$ cat config.mk
export PLATFORM = ihp-sg13g2
export DESIGN_NAME = pipe_hazard_ctrl
export DESIGN_NICKNAME = d
export VERILOG_FILES = /design/src/rtl/pipe_hazard_ctrl.sv
export SDC_FILE = /design/constraint.sdc
export NUM_CORES = 1
export LEC_CHECK = 0
export BUFFER_PORTS_ARGS = -buffer_cell sg13g2_buf_2
export CAP_MARGIN = 0
export CORE_MARGIN = 20
export CORE_UTILIZATION = 38
export CTS_CLUSTER_DIAMETER = 50
export DETAILED_ROUTE_END_ITERATION = 7
export PLACE_DENSITY = 0.79
export SLEW_MARGIN = 20
export SYNTH_ARGS = -nofsm -noshare
export SYNTH_HDL_FRONTEND = slang
export SYNTH_SLANG_ARGS = --single-unit
$ cat constraint.sdc
create_clock -name clk -period 1.49 [get_ports clk]
set_input_delay 0.2235 -clock clk [delete_from_list [all_inputs] [get_ports clk]]
set_output_delay 0.2235 -clock clk [all_outputs]
set_load 0.01 [all_outputs]
$ cat src/rtl/pipe_hazard_ctrl.sv
// pipe_hazard_ctrl
// Central stall/flush sequencer for the 5-stage pipeline. It detects load-use
// hazards and applies taken-branch flushes. It also runs the req/ready
// handshake with variable-latency data memory, guarded by a wait-timeout
// watchdog.
// Optional feature: define HAZARD_PERF_CNT_EN to build the three saturating
// performance counters. When it is not defined, the counter ports read zero.
// The reset input is asynchronous and active-low. The outputs are Mealy and
// are forced to zero while reset is held low.
module pipe_hazard_ctrl #(
    parameter int TIMEOUT  = 255,
    parameter int LU_STALL = 1
) (
    input  logic        clk,
    input  logic        reset,
    input  logic [4:0]  rs1_ID,
    input  logic [4:0]  rs2_ID,
    input  logic        rs1_used_ID,
    input  logic        rs2_used_ID,
    input  logic [4:0]  rsW_EX,
    input  logic        RegWEn_EX,
    input  logic [1:0]  WBSel_EX,
    input  logic        MemAcc_MEM,
    input  logic        branch_taken_EX,
    input  logic        dmem_ready,
    output logic        dmem_req,
    output logic        stall_PC,
    output logic        stall_IFID,
    output logic        stall_IDEX,
    output logic        stall_EXMEM,
    output logic        flush_IFID,
    output logic        flush_IDEX,
    output logic        bubble_MEMWB,
    output logic        timeout_err,
    output logic [1:0]  state,
    output logic [31:0] mem_stall_cnt,
    output logic [31:0] lu_stall_cnt,
    output logic [31:0] flush_cnt
);

    localparam int WCW = $clog2(TIMEOUT + 1);
    localparam int LCW = (LU_STALL > 1) ? $clog2(LU_STALL) : 1;
    localparam logic [WCW-1:0] WAIT_LIMIT = WCW'(TIMEOUT);
    localparam logic [LCW-1:0] LU_LAST    = LCW'(LU_STALL - 1);

    typedef enum logic [1:0] {
        IDLE     = 2'b00,
        MEM_WAIT = 2'b01,
        LOAD_USE = 2'b10,
        ERR      = 2'b11
    } state_t;

    state_t         state_reg, state_next;
    logic [WCW-1:0] wait_cnt_reg, wait_cnt_next;
    logic [LCW-1:0] lu_cnt_reg, lu_cnt_next;

    logic lu;
    logic mem_miss;
    logic mem_stall;
    logic br_flush;
    logic lu_hold;

    // A load in EX whose destination is read by the instruction in ID.
    // Register x0 is never a real dependency.
    assign lu = (WBSel_EX == 2'b01) && RegWEn_EX && (rsW_EX != 5'd0) &&
                ((rs1_used_ID && (rs1_ID == rsW_EX)) ||
                 (rs2_used_ID && (rs2_ID == rsW_EX)));

    // A memory access that is not completed this cycle.
    assign mem_miss = MemAcc_MEM && !dmem_ready;

    // State register together with the wait and load-use cycle counters.
    always_ff @(posedge clk or negedge reset) begin
        if (!reset) begin
            state_reg    <= IDLE;
            wait_cnt_reg <= '0;
            lu_cnt_reg   <= '0;
        end else begin
            state_reg    <= state_next;
            wait_cnt_reg <= wait_cnt_next;
            lu_cnt_reg   <= lu_cnt_next;
        end
    end

    // Next-state logic. LOAD_USE falls back to the IDLE rules whenever a miss
    // or a taken branch shows up, so both states share one decision tree.
    always_comb begin
        state_next    = state_reg;
        wait_cnt_next = wait_cnt_reg;
        lu_cnt_next   = lu_cnt_reg;
        case (state_reg)
            IDLE, LOAD_USE: begin
                if (mem_miss) begin
                    state_next    = MEM_WAIT;
                    wait_cnt_next = WCW'(1);
                end else if (branch_taken_EX) begin
                    state_next = IDLE;
                end else if (state_reg == LOAD_USE) begin
                    if (lu_cnt_reg == LU_LAST) begin
                        state_next = IDLE;
                    end else begin
                        lu_cnt_next = lu_cnt_reg + LCW'(1);
                    end
                end else if (lu && (LU_STALL > 1)) begin
                    state_next  = LOAD_USE;
                    lu_cnt_next = LCW'(1);
                end
            end
            MEM_WAIT: begin
                if (dmem_ready) begin
                    state_next = IDLE;
                end else if (wait_cnt_reg == WAIT_LIMIT) begin
                    state_next = ERR;
                end else begin
                    wait_cnt_next = wait_cnt_reg + WCW'(1);
                end
            end
            default: state_next = ERR;
        endcase
    end

    // Output decode into three causes (memory stall, branch flush and
    // load-use hold). Everything is zero while reset is held low.
    always_comb begin
        dmem_req    = 1'b0;
        mem_stall   = 1'b0;
        br_flush    = 1'b0;
        lu_hold     = 1'b0;
        timeout_err = 1'b0;
        if (reset) begin
            case (state_reg)
                IDLE, LOAD_USE: begin
                    dmem_req = MemAcc_MEM;
                    if (mem_miss) begin
                        mem_stall = 1'b1;
                    end else if (branch_taken_EX) begin
                        br_flush = 1'b1;
                    end else if ((state_reg == LOAD_USE) || lu) begin
                        lu_hold = 1'b1;
                    end
                end
                MEM_WAIT: begin
                    dmem_req  = 1'b1;
                    mem_stall = !dmem_ready;
                end
                default: begin
                    mem_stall   = 1'b1;
                    timeout_err = 1'b1;
                end
            endcase
        end
    end

    assign stall_PC     = mem_stall | lu_hold;
    assign stall_IFID   = mem_stall | lu_hold;
    assign stall_IDEX   = mem_stall;
    assign stall_EXMEM  = mem_stall;
    assign flush_IFID   = br_flush;
    assign flush_IDEX   = br_flush | lu_hold;
    assign bubble_MEMWB = mem_stall;
    assign state        = state_reg;

`ifdef HAZARD_PERF_CNT_EN
    // Increment sources: bit 0 is the memory stall, bit 1 is the load-use
    // stall and bit 2 is the flush.
    logic [2:0] perf_inc;
    assign perf_inc = {br_flush, lu_hold, mem_stall};

    for (genvar gi = 0; gi < 3; gi++) begin : g_perf
        logic [31:0] cnt_reg;
        // Saturating event counter.
        always_ff @(posedge clk or negedge reset) begin
            if (!reset) begin
                cnt_reg <= '0;
            end else if (perf_inc[gi] && (cnt_reg != 32'hFFFF_FFFF)) begin
                cnt_reg <= cnt_reg + 32'd1;
            end
        end
    end

    assign mem_stall_cnt = g_perf[0].cnt_reg;
    assign lu_stall_cnt  = g_perf[1].cnt_reg;
    assign flush_cnt     = g_perf[2].cnt_reg;
`else
    assign mem_stall_cnt = 32'd0;
    assign lu_stall_cnt  = 32'd0;
    assign flush_cnt     = 32'd0;
`endif

endmodule

==> key figures, run 1 <==
Outcome
  – Outcome: finished, final reports clean

STA
  – Max transition margin: 0.921
  – Hold Violations, Final: 0
  – Fin crit share: 0.884
  – Setup Viol. Count Final: 0
  – Worst Skew: 0.00330 ns
  – PnR worst setup slack: 0.173 ns
  – Fmax: 759 MHz
  – Unrepaired setup endpoints after global routing: no
  – Max-fanout violation count: 0
  – Slew @ Worst Pin: 0.198 ns
  – Final period demand of the worst path: 1.32 ns
  – Slew Limit Fails: 0
  – Setup TNS: 0 ns

Cells and area
  – Share of cells above drive strength 1: 0.182
  – Max FFs per register: 8
  – P&R area growth vs syn: 16.0%
  – Layout Cell Area excl Fill: 2350 µm²
  – Layout Nets: 252
  – N_diodes: 0

Routing
  – DRC viols: 0
  – Vias/cell: 3.98
  – Routed length per instance: 24.6 µm
  – Antenna Violating Nets Remaining: 0
  – Iter 0 DRT Violations: 25
  – DRT Pass-1 Iters: 4
  – Routed WL: 5.54 mm
  – Vias: 895

Floorplan
  – Io pins: 132
  – Total Die Area: 12800 µm²
  – TAP cells: 0
  – Starting Density: 0.410
  – Rows: 18
  – Die width: 113 µm
  – Core area: 4930 µm²
  – Die H: 113 µm

Yosys
  – Top-count cell post-synth: buf_1
  – Most instantiated cells after synthesis: buf_1 (99), o21ai_1 (12), dfrbpq_1 (10)
  – Synth warn: 1
  – Number of synthesized register bits: 10
  – Cells after synthesis: 190
  – Mapped Area: 2020 µm²
  – Post-synthesis sequential area ratio: 0.242
  – Yosys cell types: 26
  – Synthesized area per cell: 10.6 µm²
  – Post-synth top flop: dfrbpq_1
  – Cell taking the most area after synthesis: buf_1
  – Top-area cell type share of the netlist area: 0.355
  – Synth area leaders: buf_1 (36%), dfrbpq_1 (24%), xor2_1 (5.7%)

Power and ir drop
  – Clk network pwr share: 0.169
  – Max VDD drop: 2630 µV
  – Int Power: 0.558 mW
  – Switching power total: 0.209 mW
  – Switching share of power: 0.273
  – Logic pwr share: 0.236
  – Seq pwr share: 0.594
  – Design Power: 0.767 mW
  – Power Density: 327 nW/µm²
  – Leak: 165 nW

Critical path
  – Crit. End Element: output port
  – Crit path kind: reg2out
  – WP data arrival: 1.09 ns
  – CP Launch Type: register
  – Worst-path maximum fanout: 7
  – Crit path required time: 1.27 ns

Global route
  – Initial antenna violation count: 0
  – Vias in the first global route: 954
  – Largest net degree at the start of global routing: 9
  – Grt total ovfl: 0
  – First-pass GRT wire length: 7.48 mm
  – Gr usage total: 0.0572

Clocking
  – CTS H-tree depth: 1
  – Reg clk slew, reported paths: 0.04 ns
  – Later-pin clock latency in the skew report: 0.17 ns
  – CTS Buf Count: 3
  – Clock root cell: buf_4
  – Post-cts gate resize count: 0
  – Post-CTS Hold Buffers: 0
  – CTS Buffer Depth: 2
  – Clk sink count: 10
  – Post-CTS Setup Inserts: 0
  – CTS tree: built

Place
  – Post-DP Area: 2300 µm²
  – Gpl congestion: 0.616
  – Detail Placement HPWL: 5.04 mm
  – PortBufs: 35
  – Setup WS pre-CTS: 0.197 ns

Worst hold path
  – Hold Path Class: in2reg

Flow run
  – Max-Cap Viols: 0
[worst max-delay path, stage by stage (launching register included)]
cell and delay (ns):
dfrbpq_1 0.24, nor3_1 0.17, nand4_1 0.17, or2_1 0.13, o21ai_1 0.10, buf_2 0.11
[per-stage QoR]
| step | std cells | utilization | hold slack, ns |
|---|---|---|---|
| after floorplan | 285 | - | 0.270 |
| after global routing | 225 | 0.476 | 0.263 |
| after global placement | 222 | 0.467 | 0.293 |
| after detailed placement | 222 | 0.467 | 0.295 |
| after CTS | 225 | 0.476 | 0.253 |
| final | 225 | 0.476 | 0.260 |
[routing by layer]
| metal | track usage | vias to the layer above | wire length, µm |
|---|---|---|---|
| Metal2 | 0.146 | 392 | 3090 |
| Metal3 | 0.0902 | 6 | 2410 |
| Metal4 | 0 | 0 | 42 |
| Metal5 | 0 | - | 0 |
| Metal1 | - | 497 | - |
[power by group through the flow]
stage | logic [mW] | clock network [mW] | registers (mW)
2_1_floorplan | 0.164 | 0 | 0.452
3_3_place_gp | 0.162 | 0 | 0.458
3_5_place_dp | 0.164 | 0 | 0.460
4_1_cts | 0.165 | 0.136 | 0.455
5_1_grt | 0.204 | 0.149 | 0.460
6_report | 0.181 | 0.130 | 0.456
[cells in the final DEF, fill, tap and decap left out]
| cell | count |
|---|---|
| or2_1 | 1 |
| nor2_2 | 1 |
| nor4_1 | 4 |
| nor2b_1 | 6 |
| and4_1 | 1 |
| a22oi_1 | 1 |
| a21oi_1 | 7 |
| nand3b_1 | 1 |
| nand4_1 | 2 |
| xor2_1 | 8 |
| dfrbpq_1 | 10 |
| tielo | 96 |
| nand3_1 | 6 |
| inv_1 | 2 |
| nand2b_2 | 1 |
| and2_1 | 5 |
| o21ai_1 | 12 |
| buf_4 | 3 |
| buf_2 | 35 |
| buf_1 | 2 |
| a21oi_2 | 1 |
| nand2_1 | 2 |
| xnor2_1 | 2 |
| nor3_1 | 2 |
| nor2_1 | 8 |
| and3_1 | 1 |
| nand2b_1 | 5 |
[area by class of cell]
type | count | area [µm²]
Fill cell | 323 | 2590
Inverter | 2 | 10.9
Timing Repair Buffer | 37 | 332
Clock buffer | 3 | 43.5
Multi-Input combinational cell | 77 | 773
Sequential cell | 10 | 490
Tie cell | 96 | 697
[worst paths after layout]
check                                                  from                     endpoint  slack, ns  cells after the start
worst max-delay path                   state[0]$_DFFE_PN0P_                   stall_IFID       0.17                      5
worst min-delay path                             dmem_ready         state[0]$_DFFE_PN0P_       0.26                      2
worst max register to register  wait_cnt_reg[0]$_DFFE_PN0P_  wait_cnt_reg[5]$_DFFE_PN0P_       0.34                      5
worst min register to register  wait_cnt_reg[5]$_DFFE_PN0P_  wait_cnt_reg[5]$_DFFE_PN0P_       0.30                      1
max in group asynchronous                             reset  wait_cnt_reg[3]$_DFFE_PN0P_       0.95                      2
min in group asynchronous                             reset         state[0]$_DFFE_PN0P_       0.27                      1
[cell families (layout without fill, tap and decap cells)]
logic type / after synthesis / after routing / share of synthesized area
compound gates: 21 / 21 / 0.0977
xor+xnor: 10 / 10 / 0.0718
buf+inv: 102 / 42 / 0.372
flops: 10 / 10 / 0.242
other cells: 1 / 96 / 0.00359
simple gates: 46 / 46 / 0.213
No activity file was read; power rests on OpenSTA's default activity.
==> inputs of run 2 (changes only) <==
--- a/config.mk
+++ b/config.mk
@@ -11,6 +11,7 @@
 export CORE_UTILIZATION = 38
 export CTS_CLUSTER_DIAMETER = 50
 export DETAILED_ROUTE_END_ITERATION = 7
+export MAX_ROUTING_LAYER = Metal4
 export PLACE_DENSITY = 0.79
 export SLEW_MARGIN = 20
 export SYNTH_ARGS = -nofsm -noshare
==> run 2 against run 1 <==
  * Clock skew increased by 0.00050 ns
  * Cell area did not move
  * Combinational power barely moved
  * Largest power group unchanged
  * First-iteration DRC count fell by 16%
  * Global-route usage increased by 2.3 points
==> key figures, run 2 (synthesis results as in run 1) <==
Clocking
  – Post-CTS Setup Inserts: 0
  – CTS Buffer Depth: 2
  – Clk sink count: 10
  – Later-pin clock latency in the skew report: 0.17 ns
  – Post-CTS Hold Buffers: 0
  – CTS tree: built
  – Clock root cell: buf_4
  – Reg clk slew, reported paths: 0.04 ns
  – Post-cts gate resize count: 0
  – CTS Buf Count: 3
  – CTS H-tree depth: 1

STA
  – Setup Viol. Count Final: 0
  – Fmax: 759 MHz
  – Hold Violations, Final: 0
  – Worst Skew: 0.00380 ns
  – Final period demand of the worst path: 1.32 ns
  – Unrepaired setup endpoints after global routing: no
  – Slew Limit Fails: 0
  – Slew @ Worst Pin: 0.198 ns
  – Hold slack: 0.260 ns
  – Setup TNS: 0 ns
  – Fin crit share: 0.884
  – Max transition margin: 0.921
  – Max-fanout violation count: 0

Critical path
  – Reg-to-reg slack, setup: 0.34 ns
  – Worst-path maximum fanout: 7
  – Worst-path cell chain: nor3_1 -> nand4_1 -> or2_1 -> o21ai_1 -> buf_2
  – Crit path required time: 1.27 ns
  – CP Launch Type: register
  – WP data arrival: 1.09 ns
  – Delay-heaviest family, CP: simple AND/OR/NAND/NOR gates
  – Max stage delay cell, worst path: dfrbpq_1
  – Max incr delay on CP: 0.24 ns
  – Worst Path Buf+Inv: 1
  – Crit. End Element: output port
  – Crit path kind: reg2out

Place
  – PortBufs: 35
  – Detail Placement HPWL: 5.04 mm
  – Post-DP Area: 2300 µm²
  – Gpl congestion: 0.774

Power and ir drop
  – Logic pwr share: 0.237
  – Max VDD drop: 2630 µV
  – Switching power total: 0.209 mW
  – Clk network pwr share: 0.170
  – Power Density: 327 nW/µm²
  – Leak: 165 nW
  – Switching share of power: 0.273
  – Int Power: 0.558 mW
  – Seq pwr share: 0.594

Global route
  – Gr usage total: 0.0798
  – Vias in the first global route: 957
  – Largest net degree at the start of global routing: 9
  – First-pass GRT wire length: 7.45 mm
  – Grt total ovfl: 0
  – Initial antenna violation count: 0

Floorplan
  – Starting Density: 0.410
  – Die H: 113 µm
  – Io pins: 132
  – Core area: 4930 µm²
  – Total Die Area: 12800 µm²
  – Rows: 18
  – Die width: 113 µm
  – TAP cells: 0

Flow run
  – Max-Cap Viols: 0

Routing
  – Vias: 899
  – Vias/cell: 4.00
  – DRC viols: 0
  – Routed length per instance: 24.6 µm
  – WL Metal3: 2.41 mm
  – Routed WL: 5.54 mm
  – DRT Pass-1 Iters: 4
  – Iter 0 DRT Violations: 21
  – Wire length on Metal2: 3.09 mm
  – Antenna Violating Nets Remaining: 0
  – WL Metal4: 42 µm
  – Top Layer Used: Metal4

Cells and area
  – Max FFs per register: 8
  – P&R area growth vs syn: 16.0%
  – Layout Cell Area excl Fill: 2350 µm²
  – Layout Nets: 252
  – Share of cells above drive strength 1: 0.182
  – N_diodes: 0
  – Commonest cells after routing, fill and taps aside: tielo (96), buf_2 (35), o21ai_1 (12)
  – Most common cell after layout, fill and taps aside: tielo

Worst hold path
  – Hold Path Class: in2reg

Outcome
  – Outcome: finished, final reports clean
-- run 2: cell counts in the layout (fill, tap and decap cells not counted) --
Identical to the previous run, type by type.
-- run 2: layout make-up --
cell class              count  area (µm²)
flip-flops and latches     10         490
multi-input cells          77         773
clock buffers               3        43.5
repair buffers             37         332
tie cells                  96         697
inverters                   2        10.9
fillers                   323        2590
-- run 2: worst paths after layout --
| check | start | end | cells after the start |
|---|---|---|---|
| max | state[0]$_DFFE_PN0P_ | stall_IFID | 5 |
| min reg2reg | wait_cnt_reg[5]$_DFFE_PN0P_ | wait_cnt_reg[5]$_DFFE_PN0P_ | 1 |
| max in group asynchronous | reset | wait_cnt_reg[3]$_DFFE_PN0P_ | 2 |
| min | dmem_ready | state[0]$_DFFE_PN0P_ | 2 |
| min in group asynchronous | reset | state[0]$_DFFE_PN0P_ | 1 |
| max reg2reg | wait_cnt_reg[0]$_DFFE_PN0P_ | wait_cnt_reg[5]$_DFFE_PN0P_ | 5 |
-- run 2: stage by stage --
| stage | util | worst slack, ns | total power [mW] | instances |
|---|---|---|---|---|
| detailed placement | 0.467 | 0.197 | 0.624 | 222 |
| global placement | 0.467 | 0.247 | 0.620 | 222 |
| CTS | 0.476 | 0.155 | 0.756 | 225 |
| global route | 0.476 | 0.0878 | 0.814 | 225 |
| floorplan | - | 0.265 | 0.616 | 285 |
| finish | 0.476 | 0.172 | 0.767 | 225 |
-- run 2: metal layers --
layer | vias to the layer above | GRT usage
Metal2 | 396 | 0.145
Metal3 | 6 | 0.0905
Metal4 | 0 | 0
Metal5 | - | -
Metal1 | 497 | -
-- run 2: power groups by stage --
stage                     Sequential, mW  Combinational [mW]  Clock, mW
after floorplan                    0.452               0.164          0
after global routing               0.460               0.204      0.149
after detailed placement           0.460               0.164          0
after CTS                          0.455               0.165      0.136
after global placement             0.458               0.162          0
final                              0.455               0.181      0.130
==> inputs of run 3 (changes only) <==
--- a/config.mk
+++ b/config.mk
@@ -7,6 +7,7 @@
 export LEC_CHECK = 0
 export BUFFER_PORTS_ARGS = -buffer_cell sg13g2_buf_2
 export CAP_MARGIN = 0
+export CORE_ASPECT_RATIO = 1.1
 export CORE_MARGIN = 20
 export CORE_UTILIZATION = 38
 export CTS_CLUSTER_DIAMETER = 50
==> run 3 against run 2 <==
  * Cell area stayed put
  * Clock skew down 0.0017 ns
  * Hold slack got worse by 0.012 ns
  * Critical path depth is the same
  * Power decreased by 0.14%
  * Core utilization shrank 0.31 points
  * Clock power about the same
==> key figures, run 3 (synthesis results as in run 1) <==
STA
  – Setup Viol. Count Final: 0
  – Hold slack: 0.248 ns
  – Worst Skew: 0.00206 ns
  – Setup TNS: 0 ns
  – Fin crit share: 0.884
  – Slew Limit Fails: 0
  – Max-fanout violation count: 0
  – Slew @ Worst Pin: 0.227 ns
  – Unrepaired setup endpoints after global routing: no
  – Max transition margin: 0.910
  – Hold Violations, Final: 0
  – Final period demand of the worst path: 1.32 ns
  – Fmax: 759 MHz

Clocking
  – Post-CTS Hold Buffers: 0
  – Reg clk slew, reported paths: 0.04 ns
  – Post-CTS Setup Inserts: 0
  – CTS H-tree depth: 1
  – Clock root cell: buf_4
  – CTS Buf Count: 3
  – Clk sink count: 10
  – CTS tree: built
  – CTS Buffer Depth: 2
  – Later-pin clock latency in the skew report: 0.17 ns

Routing
  – Wire length on Metal2: 3.36 mm
  – DRT Pass-1 Iters: 4
  – Vias: 892
  – Routed length per instance: 24.5 µm
  – Vias/cell: 3.98
  – Antenna Violating Nets Remaining: 0
  – WL Metal4: 130 µm
  – WL Metal3: 1.99 mm
  – Iter 0 DRT Violations: 65
  – DRC viols: 0
  – Routed WL: 5.48 mm

Place
  – PortBufs: 35
  – Gpl congestion: 0.780
  – Placed cells: 221
  – Detail Placement HPWL: 4.97 mm

Floorplan
  – Die width: 110 µm
  – Die H: 117 µm
  – Core area: 4960 µm²
  – Starting Density: 0.408
  – Total Die Area: 12800 µm²
  – TAP cells: 0
  – Io pins: 132
  – Rows: 19

Cells and area
  – Commonest cells after routing, fill and taps aside: tielo (96), buf_2 (35), o21ai_1 (12)
  – Layout Nets: 251
  – Most common cell after layout, fill and taps aside: tielo
  – N_diodes: 0
  – P&R area growth vs syn: 16.0%
  – Share of cells above drive strength 1: 0.188
  – Max FFs per register: 8
  – Core Util, Final: 0.473
  – Fill count: 319
  – Post-Layout Cell Count: 224

Critical path
  – Max stage delay cell, worst path: dfrbpq_1
  – CP Launch Type: register
  – Max incr delay on CP: 0.24 ns
  – Worst-path maximum fanout: 7
  – Delay-heaviest family, CP: simple AND/OR/NAND/NOR gates
  – Crit path kind: reg2out
  – WP data arrival: 1.09 ns
  – Worst-path cell chain: nor3_2 -> nand4_1 -> or2_1 -> o21ai_1 -> buf_2
  – Crit path required time: 1.27 ns
  – Crit. End Element: output port
  – Worst Path Buf+Inv: 1

Global route
  – Grt total ovfl: 0
  – Initial antenna violation count: 0
  – Largest net degree at the start of global routing: 9
  – Gr usage total: 0.0802
  – Vias in the first global route: 948
  – First-pass GRT wire length: 7.62 mm

Power and ir drop
  – Max VDD drop: 1020 µV
  – Seq pwr share: 0.595
  – Power Density: 327 nW/µm²
  – Clk network pwr share: 0.171
  – Switching share of power: 0.272
  – Design Power: 0.766 mW
  – Int Power: 0.557 mW
  – Leak: 168 nW
  – Switching power total: 0.208 mW
  – Logic pwr share: 0.234

Flow run
  – Max-Cap Viols: 0

Outcome
  – Outcome: finished, final reports clean

Worst hold path
  – Hold Path Class: in2async
[run 3: cell count changes in the layout (fill, tap and decap cells not counted)]
| cell | previous run | this run |
|---|---|---|
| buf_1 | 2 | 1 |
| nor3_1 | 2 | 1 |
| nor3_2 | 0 | 1 |
[run 3: through the flow]
step                cell area, µm²  worst slack [ns]
finish                        2350             0.172
global route                  2350            0.0504
CTS                           2340            0.0846
detailed placement            2300             0.150
global placement              2300             0.178
floorplan                     2710             0.265
[run 3: path summary, 6_finish.rpt]
kind / slack (ns) / to / start / cells after the start
max in group asynchronous: 0.95 / state[1]$_DFFE_PN0P_ / reset / 2
worst min-delay path: 0.25 / state[0]$_DFFE_PN0P_ / reset / 1
min in group clk: 0.26 / state[0]$_DFFE_PN0P_ / dmem_ready / 2
worst max register to register: 0.27 / wait_cnt_reg[1]$_DFFE_PN0P_ / wait_cnt_reg[0]$_DFFE_PN0P_ / 5
worst min register to register: 0.30 / wait_cnt_reg[5]$_DFFE_PN0P_ / wait_cnt_reg[5]$_DFFE_PN0P_ / 1
worst max-delay path: 0.17 / stall_PC / state[0]$_DFFE_PN0P_ / 5
[run 3: layer usage]
layer   share of wire  track usage
Metal3           0.36       0.0724
Metal5              0            -
Metal4          0.024            0
Metal2           0.61        0.171
[run 3: cell type report]
class                      count  area [µm²]  area share
sequential                    10         490       0.209
multi-input combinational     77         780       0.333
timing repair buffer          36         325       0.138
tie                           96         697       0.297
inverter                       2        10.9     0.00464
clock buffer                   3        43.5      0.0186
[run 3: repair_timing]
action	in CTS	in global routing
hold endpoints to repair	0	0
endpoints found under the setup margin	0	2
resized for setup	0	1
[run 3: power groups by stage]
stage | Clock [mW] | Sequential, mW | Combinational (mW)
floorplan | 0 | 0.452 | 0.164
global route | 0.145 | 0.462 | 0.203
global placement | 0 | 0.459 | 0.162
detailed placement | 0 | 0.460 | 0.163
finish | 0.131 | 0.456 | 0.179
CTS | 0.134 | 0.456 | 0.164
